==> config.mk <==
export PLATFORM = asap7
export DESIGN_NAME = boot_rom_bus_if
export DESIGN_NICKNAME = d
export VERILOG_FILES = /design/src/rtl/boot_rom_pkg.sv /design/src/rtl/boot_rom_addr_decode.sv /design/src/rtl/boot_rom_bus_if.sv
export SDC_FILE = /design/constraint.sdc
export NUM_CORES = 1
export LEC_CHECK = 0
export BUFFER_PORTS_ARGS = -buffer_cell BUFx2_ASAP7_75t_R
export CAP_MARGIN = 20
export CORE_MARGIN = 1
export CORE_UTILIZATION = 35
export CORNER = BC
export CTS_CLUSTER_SIZE = 25
export DETAILED_ROUTE_END_ITERATION = 6
export PLACE_DENSITY = 0.82
export SETUP_SLACK_MARGIN = 10.0
export SLEW_MARGIN = 20
export SYNTH_ARGS = -nofsm -noshare
export SYNTH_HDL_FRONTEND = slang
export SYNTH_SLANG_ARGS = --single-unit
==> constraint.sdc <==
# times in ps, capacitances in fF
create_clock -name CLK -period 270 [get_ports CLK]
set_input_delay 40.5 -clock CLK [delete_from_list [all_inputs] [get_ports CLK]]
set_output_delay 40.5 -clock CLK [all_outputs]
set_load 1 [all_outputs]
==> src/rtl/boot_rom_pkg.sv <==
// ============================================================================
// Module : boot_rom_pkg
// Brief  : Shared constants and FSM state type for the boot ROM bus slave.
// Rev    : 1.0 - initial release
// ============================================================================
`default_nettype none

package boot_rom_pkg;

   localparam int unsigned ROM_DEPTH     = 800;
   localparam int unsigned ROM_AW        = 10;
   localparam logic [31:0] BOOT_ROM_BASE = 32'h0000_8000;
   localparam logic [31:0] ERR_RDATA     = 32'h0000_0000;

   typedef enum logic [1:0] {
      IDLE = 2'd0,
      RESP = 2'd1,
      ERR  = 2'd2
   } brom_state_e;

endpackage : boot_rom_pkg

`default_nettype wire

==> src/rtl/boot_rom_addr_decode.sv <==
// ============================================================================
// Module : boot_rom_addr_decode
// Brief  : Combinational address check and word-index extraction for the ROM.
// Rev    : 1.0 - initial release
// ============================================================================
`default_nettype none

module boot_rom_addr_decode #(
   parameter logic [31:0] BASE_ADDR = boot_rom_pkg::BOOT_ROM_BASE,
   parameter int unsigned ROM_DEPTH = boot_rom_pkg::ROM_DEPTH,
   parameter int unsigned ROM_AW    = boot_rom_pkg::ROM_AW
) (
   input  logic [31:0]       addr_i,
   input  logic              we_i,
   input  logic              locked_i,
   output logic [ROM_AW-1:0] widx_o,
   output logic              ok_o
);

   logic [29:0] w_off_word;
   logic        w_above_base;
   logic        w_in_range;
   logic        w_aligned;

   // The ROM base is word aligned, so the word-granular subtraction equals
   // the byte offset shifted right by two.
   assign w_off_word   = addr_i[31:2] - BASE_ADDR[31:2];
   assign w_above_base = (addr_i >= BASE_ADDR);
   assign w_in_range   = ({2'b00, w_off_word} < ROM_DEPTH);
   assign w_aligned    = (addr_i[1:0] == 2'b00);

   assign widx_o = w_off_word[ROM_AW-1:0];
   assign ok_o   = ~we_i & w_aligned & w_above_base & w_in_range & ~locked_i;

endmodule : boot_rom_addr_decode

`default_nettype wire

==> src/rtl/boot_rom_bus_if.sv <==
// ============================================================================
// Module : boot_rom_bus_if
// Brief  : req/gnt/rvalid bus slave driving the boot ROM macro CSN/A inputs.
//          Optional error counter enabled by macro BOOT_ROM_IF_ERR_CNT_EN.
// Rev    : 1.0 - initial release
// ============================================================================
`default_nettype none

module boot_rom_bus_if #(
   parameter logic [31:0] BASE_ADDR = boot_rom_pkg::BOOT_ROM_BASE,
   parameter int unsigned ROM_DEPTH = boot_rom_pkg::ROM_DEPTH,
   parameter int unsigned ROM_AW    = boot_rom_pkg::ROM_AW
) (
   input  logic              CLK,
   input  logic              RST,
   input  logic              req_i,
   output logic              gnt_o,
   input  logic [31:0]       addr_i,
   input  logic              we_i,
   input  logic [3:0]        be_i,
   input  logic [31:0]       wdata_i,
   output logic              rvalid_o,
   output logic [31:0]       rdata_o,
   output logic              err_o,
   input  logic              boot_lock_i,
   output logic              locked_o,
   output logic [15:0]       err_cnt_o,
   output logic              rom_csn_o,
   output logic [ROM_AW-1:0] rom_addr_o,
   input  logic [31:0]       rom_q_i
);

   import boot_rom_pkg::*;

   brom_state_e       r_state;
   brom_state_e       w_state_nxt;
   logic              r_locked;
   logic [ROM_AW-1:0] r_rom_addr;
   logic [ROM_AW-1:0] w_widx;
   logic              w_ok;
   logic              w_grant;
   logic              w_rom_sel;
   logic              w_unused_bus;

   // Read-only slave: byte enables and write data never reach the ROM.
   assign w_unused_bus = ^{be_i, wdata_i};

   boot_rom_addr_decode #(
      .BASE_ADDR (BASE_ADDR),
      .ROM_DEPTH (ROM_DEPTH),
      .ROM_AW    (ROM_AW)
   ) u_addr_decode (
      .addr_i   (addr_i),
      .we_i     (we_i),
      .locked_i (r_locked),
      .widx_o   (w_widx),
      .ok_o     (w_ok)
   );

   assign w_grant   = req_i & ~RST;
   assign gnt_o     = w_grant;
   assign w_rom_sel = w_grant & w_ok;
   assign rom_csn_o = ~w_rom_sel;
   // Address only moves on a real ROM access to avoid needless toggling.
   assign rom_addr_o = w_rom_sel ? w_widx : r_rom_addr;
   assign locked_o   = r_locked;

   always_ff @(posedge CLK) begin
      if (RST) begin
         r_state    <= IDLE;
         r_locked   <= 1'b0;
         r_rom_addr <= '0;
      end else begin
         r_state    <= w_state_nxt;
         r_locked   <= r_locked | boot_lock_i;
         r_rom_addr <= rom_addr_o;
      end
   end

   always_comb begin
      w_state_nxt = IDLE;
      rvalid_o    = 1'b0;
      err_o       = 1'b0;
      rdata_o     = '0;
      if (w_grant) begin
         w_state_nxt = w_ok ? RESP : ERR;
      end
      case (r_state)
         RESP: begin
            rvalid_o = 1'b1;
            rdata_o  = rom_q_i;
         end
         ERR: begin
            rvalid_o = 1'b1;
            err_o    = 1'b1;
            rdata_o  = ERR_RDATA;
         end
         default: begin
         end
      endcase
   end

`ifdef BOOT_ROM_IF_ERR_CNT_EN
   logic [15:0] r_err_cnt;

   always_ff @(posedge CLK) begin
      if (RST) begin
         r_err_cnt <= '0;
      end else if ((r_state == ERR) && (r_err_cnt != 16'hFFFF)) begin
         r_err_cnt <= r_err_cnt + 16'd1;
      end
   end

   assign err_cnt_o = r_err_cnt;
`else
   assign err_cnt_o = 16'h0000;
`endif

endmodule : boot_rom_bus_if

`default_nettype wire

==> impl_metrics.ini, run 1 <==
[floorplanning]
ios = 168
initial_utilization_pct = 35.64
die_w_um = 9.111
row_count = 26
die_h_um = 9.111
die_area_um2 = 83.01
core-area_um2 = 49.66

[drt]
first_pass_iters = 3
route.m3.wl_um = 217
drt_iter0_drc = 33
vias = 1959
drc = 0
route.top_layer_used = M5
viasPerCell = 5.762
wl_m2_um = 154
routedWlPerCell_um = 1.547
ant_nets = 0
m4_wirelength_um = 102
wl_um = 526

[setup_path]
crit_type = in -> out
cp.required_ps = 230
cp_slowest_cell = OR5x1
critical_path.max_fanout = 3
rr_worst_depth = 5
ff2ff_setup_slack_ps = 96
cpPeakStageDelay_ps = 37
path_cells = BUFx2 -> OR4x1 -> OR5x1 -> OR5x1 -> OR5x1 -> OR2x2 -> BUFx2
r2r_start = locked_o
path_delay_family = simple AND/OR/NAND/NOR gates
cpMostUsedCell = OR5x1
startpoint_type = input port
reg2reg_to = r_rom_addr[4]
crit_buf_inv = 2
crit_arrival_ps = 213
critical_path_depth = 7
end_kind = primary output

[power]
switching_share_pct = 28.17
switching_power_uw = 45.32
cellInternalPower_uw = 115.5
clkPwrFrac_pct = 27.0
power_leakage_uw = 0.01743
power-per-cell-area_nw_per_um2 = 5968
ir_drop_uv = 1493
pwr-share-seq_pct = 46.0
combPwrFrac_pct = 27.0

[timing]
fin_crit_ps = 253.0
skew_ps = 2.079
finalWorstSetupSlack_ps = 16.97
setup_tns_ps = 0
hold_violations = 0
fin_crit_sh_pct = 93.72
fmax_mhz = 3952
maxSlewViolCount = 0
setup_violations = 0
rsz0062_at_grt = no
max_slew_margin_pct = 80.35
tightest_slew_ps = 62.88

[synthesis]
yosysWarnings = 1
ys_seq_elements = 13
ys_seq_area_share_pct = 21.42
avgSynthCellArea_um2 = 0.1000
syn_inst = 177
synth_area_um2 = 17.70
ys_types = 19

[cts]
h-tree-depth = 1
clkSlewWorstSetupHoldPaths_ps = 18
clock-sinks = 13
cts_max_path_buffers = 2
root_buffer = BUFx2
hold_buffers = 0
cts.repair.resized = 0
cts_setup_buffers = 0
cts_tree = built
cts_buffers = 3
clock_latency_ps = 31

[flow_run]
cap_violations = 0

[cells_and_area]
fill_cells = 305
diodes = 0
layout.nets = 394
layout_common_cells = BUFx2, AND3x1, AO21x1
area_growth_pct = 52.31
drive_gt1_share_pct = 48.96
final_common_cell = BUFx2

[placed_design]
hpwl_um = 448.4
pre_cts_slack_ps = 16.28
gp_congestion = 0.5121
portBuffers = 115

[worst_hold_path]
min_to = locked_o
hp-start = boot_lock_i
holdCritPathClass = in -> reg
min_path_cells = 2

[grt]
track_usage_pct = 7.691
grt_pass1_wl_um = 818
grt_max_degree = 34
grt_pass1_vias = 1962
grt_overflow_total = 0

[outcome]
outcome = finished clean
==> flip-flops by register name (all words and copies together) (netlist names) <==
signal,flops
r_rom_addr,10
locked_o,1
r_state,2
==> per-layer routing <==
metal,track usage (%),up-vias
M1,-,811
M2,14.45,916
M3,14.88,166
M4,4.008,66
M5,4.404,0
M6,0,0
M7,0,-
==> cells by family (layout without fill, tap and decap cells) <==
logic type	after synthesis	count (layout)	synth area share, %
xor+xnor	1	1	0.9061
simple gates	83	83	43.16
flops	13	13	21.42
compound gates	34	34	18.37
buf+inv	45	141	15.90
other cells	1	16	0.2471
==> cell type report <==
type,count,area (µm²),share of cell area [%]
Inverter,16,0.6998,2.596
Tap cell,52,1.516,5.625
Multi-Input combinational cell,118,11.05,41.00
Tie cell,16,0.6998,2.596
Sequential cell,13,3.791,14.06
Timing Repair Buffer,121,8.908,33.04
Clock buffer,4,0.2916,1.082
==> worst register-to-register path, stage by stage (launching register included) <==
cell and delay, ps:
DFFHQNx1 41, AND5x1 28, AND3x1 23, BUFx3 28
NAND2x1 27, AO21x1 26
==> worst max-delay path by stage <==
stage / startpoint / endpoint / slack (ps)
4_1_cts: addr_i[12] / rom_csn_o / 17
5_1_grt: addr_i[12] / rom_csn_o / 13
3_5_place_dp: addr_i[12] / rom_csn_o / 16
3_3_place_gp: addr_i[12] / rom_csn_o / 16
2_1_floorplan: addr_i[12] / rom_csn_o / 46
6_report: addr_i[12] / rom_csn_o / 17
==> power by group through the flow <==
stage / registers, µW / clock network [µW] / logic (µW)
after global placement: 76.6 / 0 / 42.8
final: 74.0 / 43.5 / 43.4
after detailed placement: 76.7 / 0 / 43.1
after floorplan: 75.7 / 0 / 20.8
after global routing: 74.0 / 46.4 / 45.8
after CTS: 74.0 / 43.7 / 43.2
==> per-stage QoR <==
step	power, µW	util [%]	hold slack [ps]	cell area [µm²]	std cells
global placement	119.5	53.70	50.09	26.67	336
floorplan	96.50	-	45.64	18.36	192
detailed placement	119.8	53.70	50.34	26.67	336
finish	160.9	54.29	22.34	26.96	340
CTS	160.9	54.29	22.49	26.96	340
global route	166.3	54.29	21.10	26.96	340
==> synthesized netlist by cell type (all sizes together) <==
cell    number  area [µm²]
XOR2         1      0.1604
NAND2        3      0.2624
AOI211       1      0.1750
AND4        12       1.225
AND3        33       2.887
OR4          6      0.6124
AND2         3      0.2624
AO21        21       1.837
OR5          3      0.3499
OR3          5      0.4374
OR2          1     0.08748
AND5         1      0.1166
TIELO        1     0.04374
BUF         29       2.114
OAI21        1      0.1166
DFFHQN      13       3.791
OA21        11       1.123
INV         16      0.6998
NOR2        16       1.400
Power figures use the tool's default switching activity.
==> run 2: changes to the inputs <==
CORE_UTILIZATION = 32   (was 35)
MAX_ROUTING_LAYER = M5   (was default)
PLACE_DENSITY = 0.79   (was 0.82)
clock period = 205 ps   (was 270 ps; I/O delays follow)
==> run 2 against run 1 <==
Net effect: the flow now finishes with violations (setup timing); count of clock-buffer cells in the layout unchanged; die area is 7.3% higher; cell count up 4.4%; non-clock buffer count rose by 13; critical path depth shrank 1; design area is 6.8% higher; total power increased by 37%; register-to-register slack got worse by 75 ps; via count increased by 4.5%; sequential power up 30%; largest cell class unchanged; largest power group unchanged.
==> impl_metrics.ini, run 2 (synthesized netlist as in run 1, its figures left out) <==
[floorplanning]
row_count = 27
die_area_um2 = 89.06
die_h_um = 9.437
core-area_um2 = 53.93
ios = 168
initial_utilization_pct = 32.82
die_w_um = 9.437

[setup_path]
path_cells = AND5x1 -> AND3x4 -> NAND2x1 -> BUFx6f -> OA21x2 -> BUFx2
crit_path_end = rom_addr_o[1]
rr_worst_depth = 6
path_delay_family = simple AND/OR/NAND/NOR gates
cpPeakStageDelay_ps = 41
cp_slowest_cell = DFFHQNx1
reg2reg_to = r_rom_addr[5]
critical_path_depth = 6
r2r_start = locked_o
cp-startpoint = locked_o
crit_arrival_ps = 183
end_kind = primary output
ff2ff_setup_slack_ps = 21
crit_buf_inv = 2
startpoint_type = register
critical_path.max_fanout = 10
crit_type = reg -> out
cp.required_ps = 174

[timing]
fmax_mhz = 4675
skew_ps = 1.848
hold_violations = 0
maxSlewViolCount = 0
setup_violations = 11
fin_crit_sh_pct = 104.3
finalWorstSetupSlack_ps = -8.889
fin_crit_ps = 213.9
tightest_slew_ps = 60.00
rsz0062_at_grt = yes
max_slew_margin_pct = 81.25

[worst_hold_path]
holdCritPathClass = in -> reg

[cells_and_area]
area_growth_pct = 62.69
layout_common_cells = BUFx2, AND3x1, AO21x1
layout.nets = 407
drive_gt1_share_pct = 51.83
fill_cells = 318
top_register = r_rom_addr
fin_cells = 355
final_common_cell = BUFx2
largest_register_ffs = 10
diodes = 0

[cts]
cts_buffers = 3
h-tree-depth = 1
clock-sinks = 13
hold_buffers = 0
root_buffer = BUFx2
clock_latency_ps = 31
cts_max_path_buffers = 2
clkSlewWorstSetupHoldPaths_ps = 19
cts_tree = built

[drt]
wl_um = 558
routedWlPerCell_um = 1.572
drt_iter0_drc = 17
first_pass_iters = 3
vias = 2048
viasPerCell = 5.769
ant_nets = 0
drc = 0

[outcome]
outcome = complete, but fails checks
violations = setup timing

[placed_design]
hpwl_um = 465
pre_cts_slack_ps = -11.31
gp_congestion = 0.5692
portBuffers = 115
place_inst = 348

[grt]
grt_pass1_wl_um = 843
grt_overflow_total = 0
grt_max_degree = 35
grt_pass1_vias = 1923
track_usage_pct = 9.329

[power]
p_total_uw = 220.0
power-per-cell-area_nw_per_um2 = 7639
ir_drop_uv = 2294
power_leakage_uw = 0.01968

[flow_run]
cap_violations = 0
==> run 2: layout make-up <==
cell class	count	area, µm²	area share [%]
timing repair buffer	134	10.56	36.66
sequential	13	3.791	13.16
tie	16	0.6998	2.430
clock buffer	4	0.2916	1.013
multi-input combinational	118	11.17	38.78
inverter	16	0.7144	2.481
tap	54	1.575	5.468
==> run 2: worst min-delay path by stage <==
stage                      startpoint       end  slack (ps)  cells after the start
after CTS                 boot_lock_i  locked_o          12                      2
after detailed placement  boot_lock_i  locked_o          48                      2
after global placement    boot_lock_i  locked_o          47                      2
final                     boot_lock_i  locked_o          13                      2
after floorplan           boot_lock_i  locked_o          36                      1
after global routing      boot_lock_i  locked_o          11                      2
==> run 2: metal layers <==
metal,up-vias,routed length (µm),global-route usage [%]
M1,837,-,-
M2,990,191,15.05
M3,176,222,13.30
M4,45,107,3.839
M5,0,37,2.997
M6,0,0,-
M7,-,0,-
==> run 2: stage by stage <==
step | setup TNS (ps) | utilization, % | area, µm² | hold WS (ps)
after CTS | -94.74 | 53.31 | 28.75 | 12.36
after floorplan | 0 | - | 18.36 | 35.89
after global placement | -45.07 | 51.61 | 27.83 | 47.44
after global routing | -152.3 | 53.39 | 28.80 | 11.26
final | -91.97 | 53.39 | 28.80 | 12.64
after detailed placement | -50.40 | 51.61 | 27.83 | 48.08
==> run 2: power by group <==
group          switching, µW  internal (µW)
sequential             0.370           95.7
clock                   33.4           26.0
combinational           29.3           35.2
total                   63.0            157
==> run 2: worst reg2reg max path: stages (launching register included) <==
cell      delay, ps
DFFHQNx1         41
AND5x1           29
AND3x4           24
BUFx2            26
BUFx3            19
NAND2x1          20
AO21x1           26
==> run 2: repair_timing <==
item                       in CTS  in global routing
pin swaps                       5                  5
setup buffers                   1                  0
setup endpoints to repair      11                 15
cloned                          2                  0
resized for setup              15                  2
==> run 3: changes to the inputs <==
CORE_MARGIN = 1.5   (was 1)
==> run 3 against run 2 <==
Net effect: clock skew down 0.23 ps; design area up 0.15%; critical endpoint is now rom_addr_o[4]; critical path type unchanged; setup slack got worse by 0.69 ps; sequential share of layout area is essentially flat; largest cell class unchanged; utilization rose by 0.081 points; flip-flop and latch count did not move; combinational power down 2%; the flow still finishes with violations (setup timing); maximum frequency fell by 0.32%; clock power fell by 3%.
==> impl_metrics.ini, run 3 (synthesized netlist as in run 1, its figures left out) <==
[placed_design]
place_inst = 349
portBuffers = 115
pre_cts_slack_ps = -11.57
hpwl_um = 540.5
dpl-instance-area_um2 = 27.98
gp_congestion = 0.5660

[drt]
m4_wirelength_um = 77
vias = 2039
routedWlPerCell_um = 1.761
wl_m2_um = 259
first_pass_iters = 3
drt_iter0_drc = 76
ant_nets = 0
drc = 0
wl_um = 625
route.m3.wl_um = 243
viasPerCell = 5.744
route.top_layer_used = M5

[setup_path]
reg2reg_to = r_rom_addr[1]
cp.required_ps = 174
rr_worst_depth = 6
startpoint_type = register
crit_path_end = rom_addr_o[4]
crit_type = reg -> out
cp-startpoint = locked_o
critical_path.max_fanout = 10
crit_arrival_ps = 184
r2r_start = locked_o
ff2ff_setup_slack_ps = 20
end_kind = primary output

[cells_and_area]
fill_cells = 317
diodes = 0
seqCellArea_um2 = 3.791
fin_area_um2 = 28.84
multiInputGateArea_um2 = 11.17
area_growth_pct = 62.93
largest_register_ffs = 10
fin_cells = 355
top_register = r_rom_addr
final_common_cell = BUFx2
layout_common_cells = BUFx2, AND3x1, AO21x1
drive_gt1_share_pct = 51.50
layout.nets = 407

[cts]
cts_max_path_buffers = 2
hold_buffers = 0
clock_latency_ps = 31
root_buffer = BUFx2
clock-sinks = 13
cts_tree = built
cts_buffers = 3
cts_setup_buffers = 0
clkSlewWorstSetupHoldPaths_ps = 18
h-tree-depth = 1

[worst_hold_path]
holdCritPathClass = in -> reg

[floorplanning]
die_w_um = 10.44
die_h_um = 10.44
die_area_um2 = 108.9
core-area_um2 = 53.93
row_count = 27
initial_utilization_pct = 32.82
ios = 168

[timing]
finalWorstSetupSlack_ps = -9.577
maxSlewViolCount = 0
hold_violations = 0
skew_ps = 1.618
holdWs_ps = 12.68
fin_crit_sh_pct = 104.7
rsz0062_at_grt = yes
fmax_mhz = 4660
setup_violations = 11
max_slew_margin_pct = 83.01
tightest_slew_ps = 54.38
fin_crit_ps = 214.6

[power]
ir_drop_uv = 1797
power-per-cell-area_nw_per_um2 = 7580
p_total_uw = 218.6
power_leakage_uw = 0.01973

[grt]
grt_max_degree = 34
grt_overflow_total = 0
grt_pass1_vias = 1981
track_usage_pct = 8.659
grt_pass1_wl_um = 947

[outcome]
violations = setup timing
outcome = complete, but fails checks

[flow_run]
cap_violations = 0
run 3: cell count changes in the layout (fill, tap and decap cells not counted):
cell	previous run	this run
BUFx4f	1	2
BUFx3	16	12
INVx1	15	16
BUFx2	114	116
INVx2	1	0
BUFx6f	7	8
run 3: power breakdown:
part           switching (µW)  leakage (µW)  total [µW]  internal, µW
sequential               1.39       0.00213        97.2          95.8
combinational            28.1        0.0174        63.5          35.3
clock                    31.9      0.000174        57.9          26.0
total                    61.5        0.0197         219           157
run 3: area by class of cell:
cell class | count | share of cell area (%)
clock buffers | 4 | 1.011
multi-input cells | 118 | 38.73
repair buffers | 134 | 36.80
tie cells | 16 | 2.427
well taps | 54 | 5.460
flip-flops and latches | 13 | 13.14
inverters | 16 | 2.427
run 3: worst min path at each step:
stage / start / endpoint / slack (ps) / depth (start not counted)
final: boot_lock_i / locked_o / 13 / 2
after global routing: boot_lock_i / locked_o / 11 / 2
after CTS: boot_lock_i / locked_o / 12 / 2
after detailed placement: boot_lock_i / locked_o / 48 / 2
after global placement: boot_lock_i / locked_o / 47 / 2
after floorplan: boot_lock_i / locked_o / 36 / 1
run 3: metal layers:
metal  track usage [%]  vias to the layer above
M1                   -                      837
M2               14.78                      965
M3               11.78                      184
M4               3.012                       53
M5               3.117                        0
M6                   -                        0
M7                   -                        -
run 3: stage by stage:
step	util [%]	TNS, ps
6_report	53.47	-98.58
5_1_grt	53.47	-163.0
4_1_cts	53.37	-107.9
3_5_place_dp	51.88	-50.78
3_3_place_gp	51.88	-49.37
2_1_floorplan	-	0
run 3: timing repair:
| action | in CTS | in global routing |
|---|---|---|
| pin swaps | 7 | 2 |
| hold endpoints to repair | 0 | 0 |
| setup endpoints to repair | 11 | 12 |
| gates resized for setup | 13 | 2 |
| gates cloned | 2 | 0 |
run 3: worst max-delay path, stage by stage (launching register included):
cell and delay (ps):
DFFHQNx1 41, AND5x1 29, AND3x4 24, NAND2x1 9
BUFx6f 16, OA21x2 18, BUFx2 13
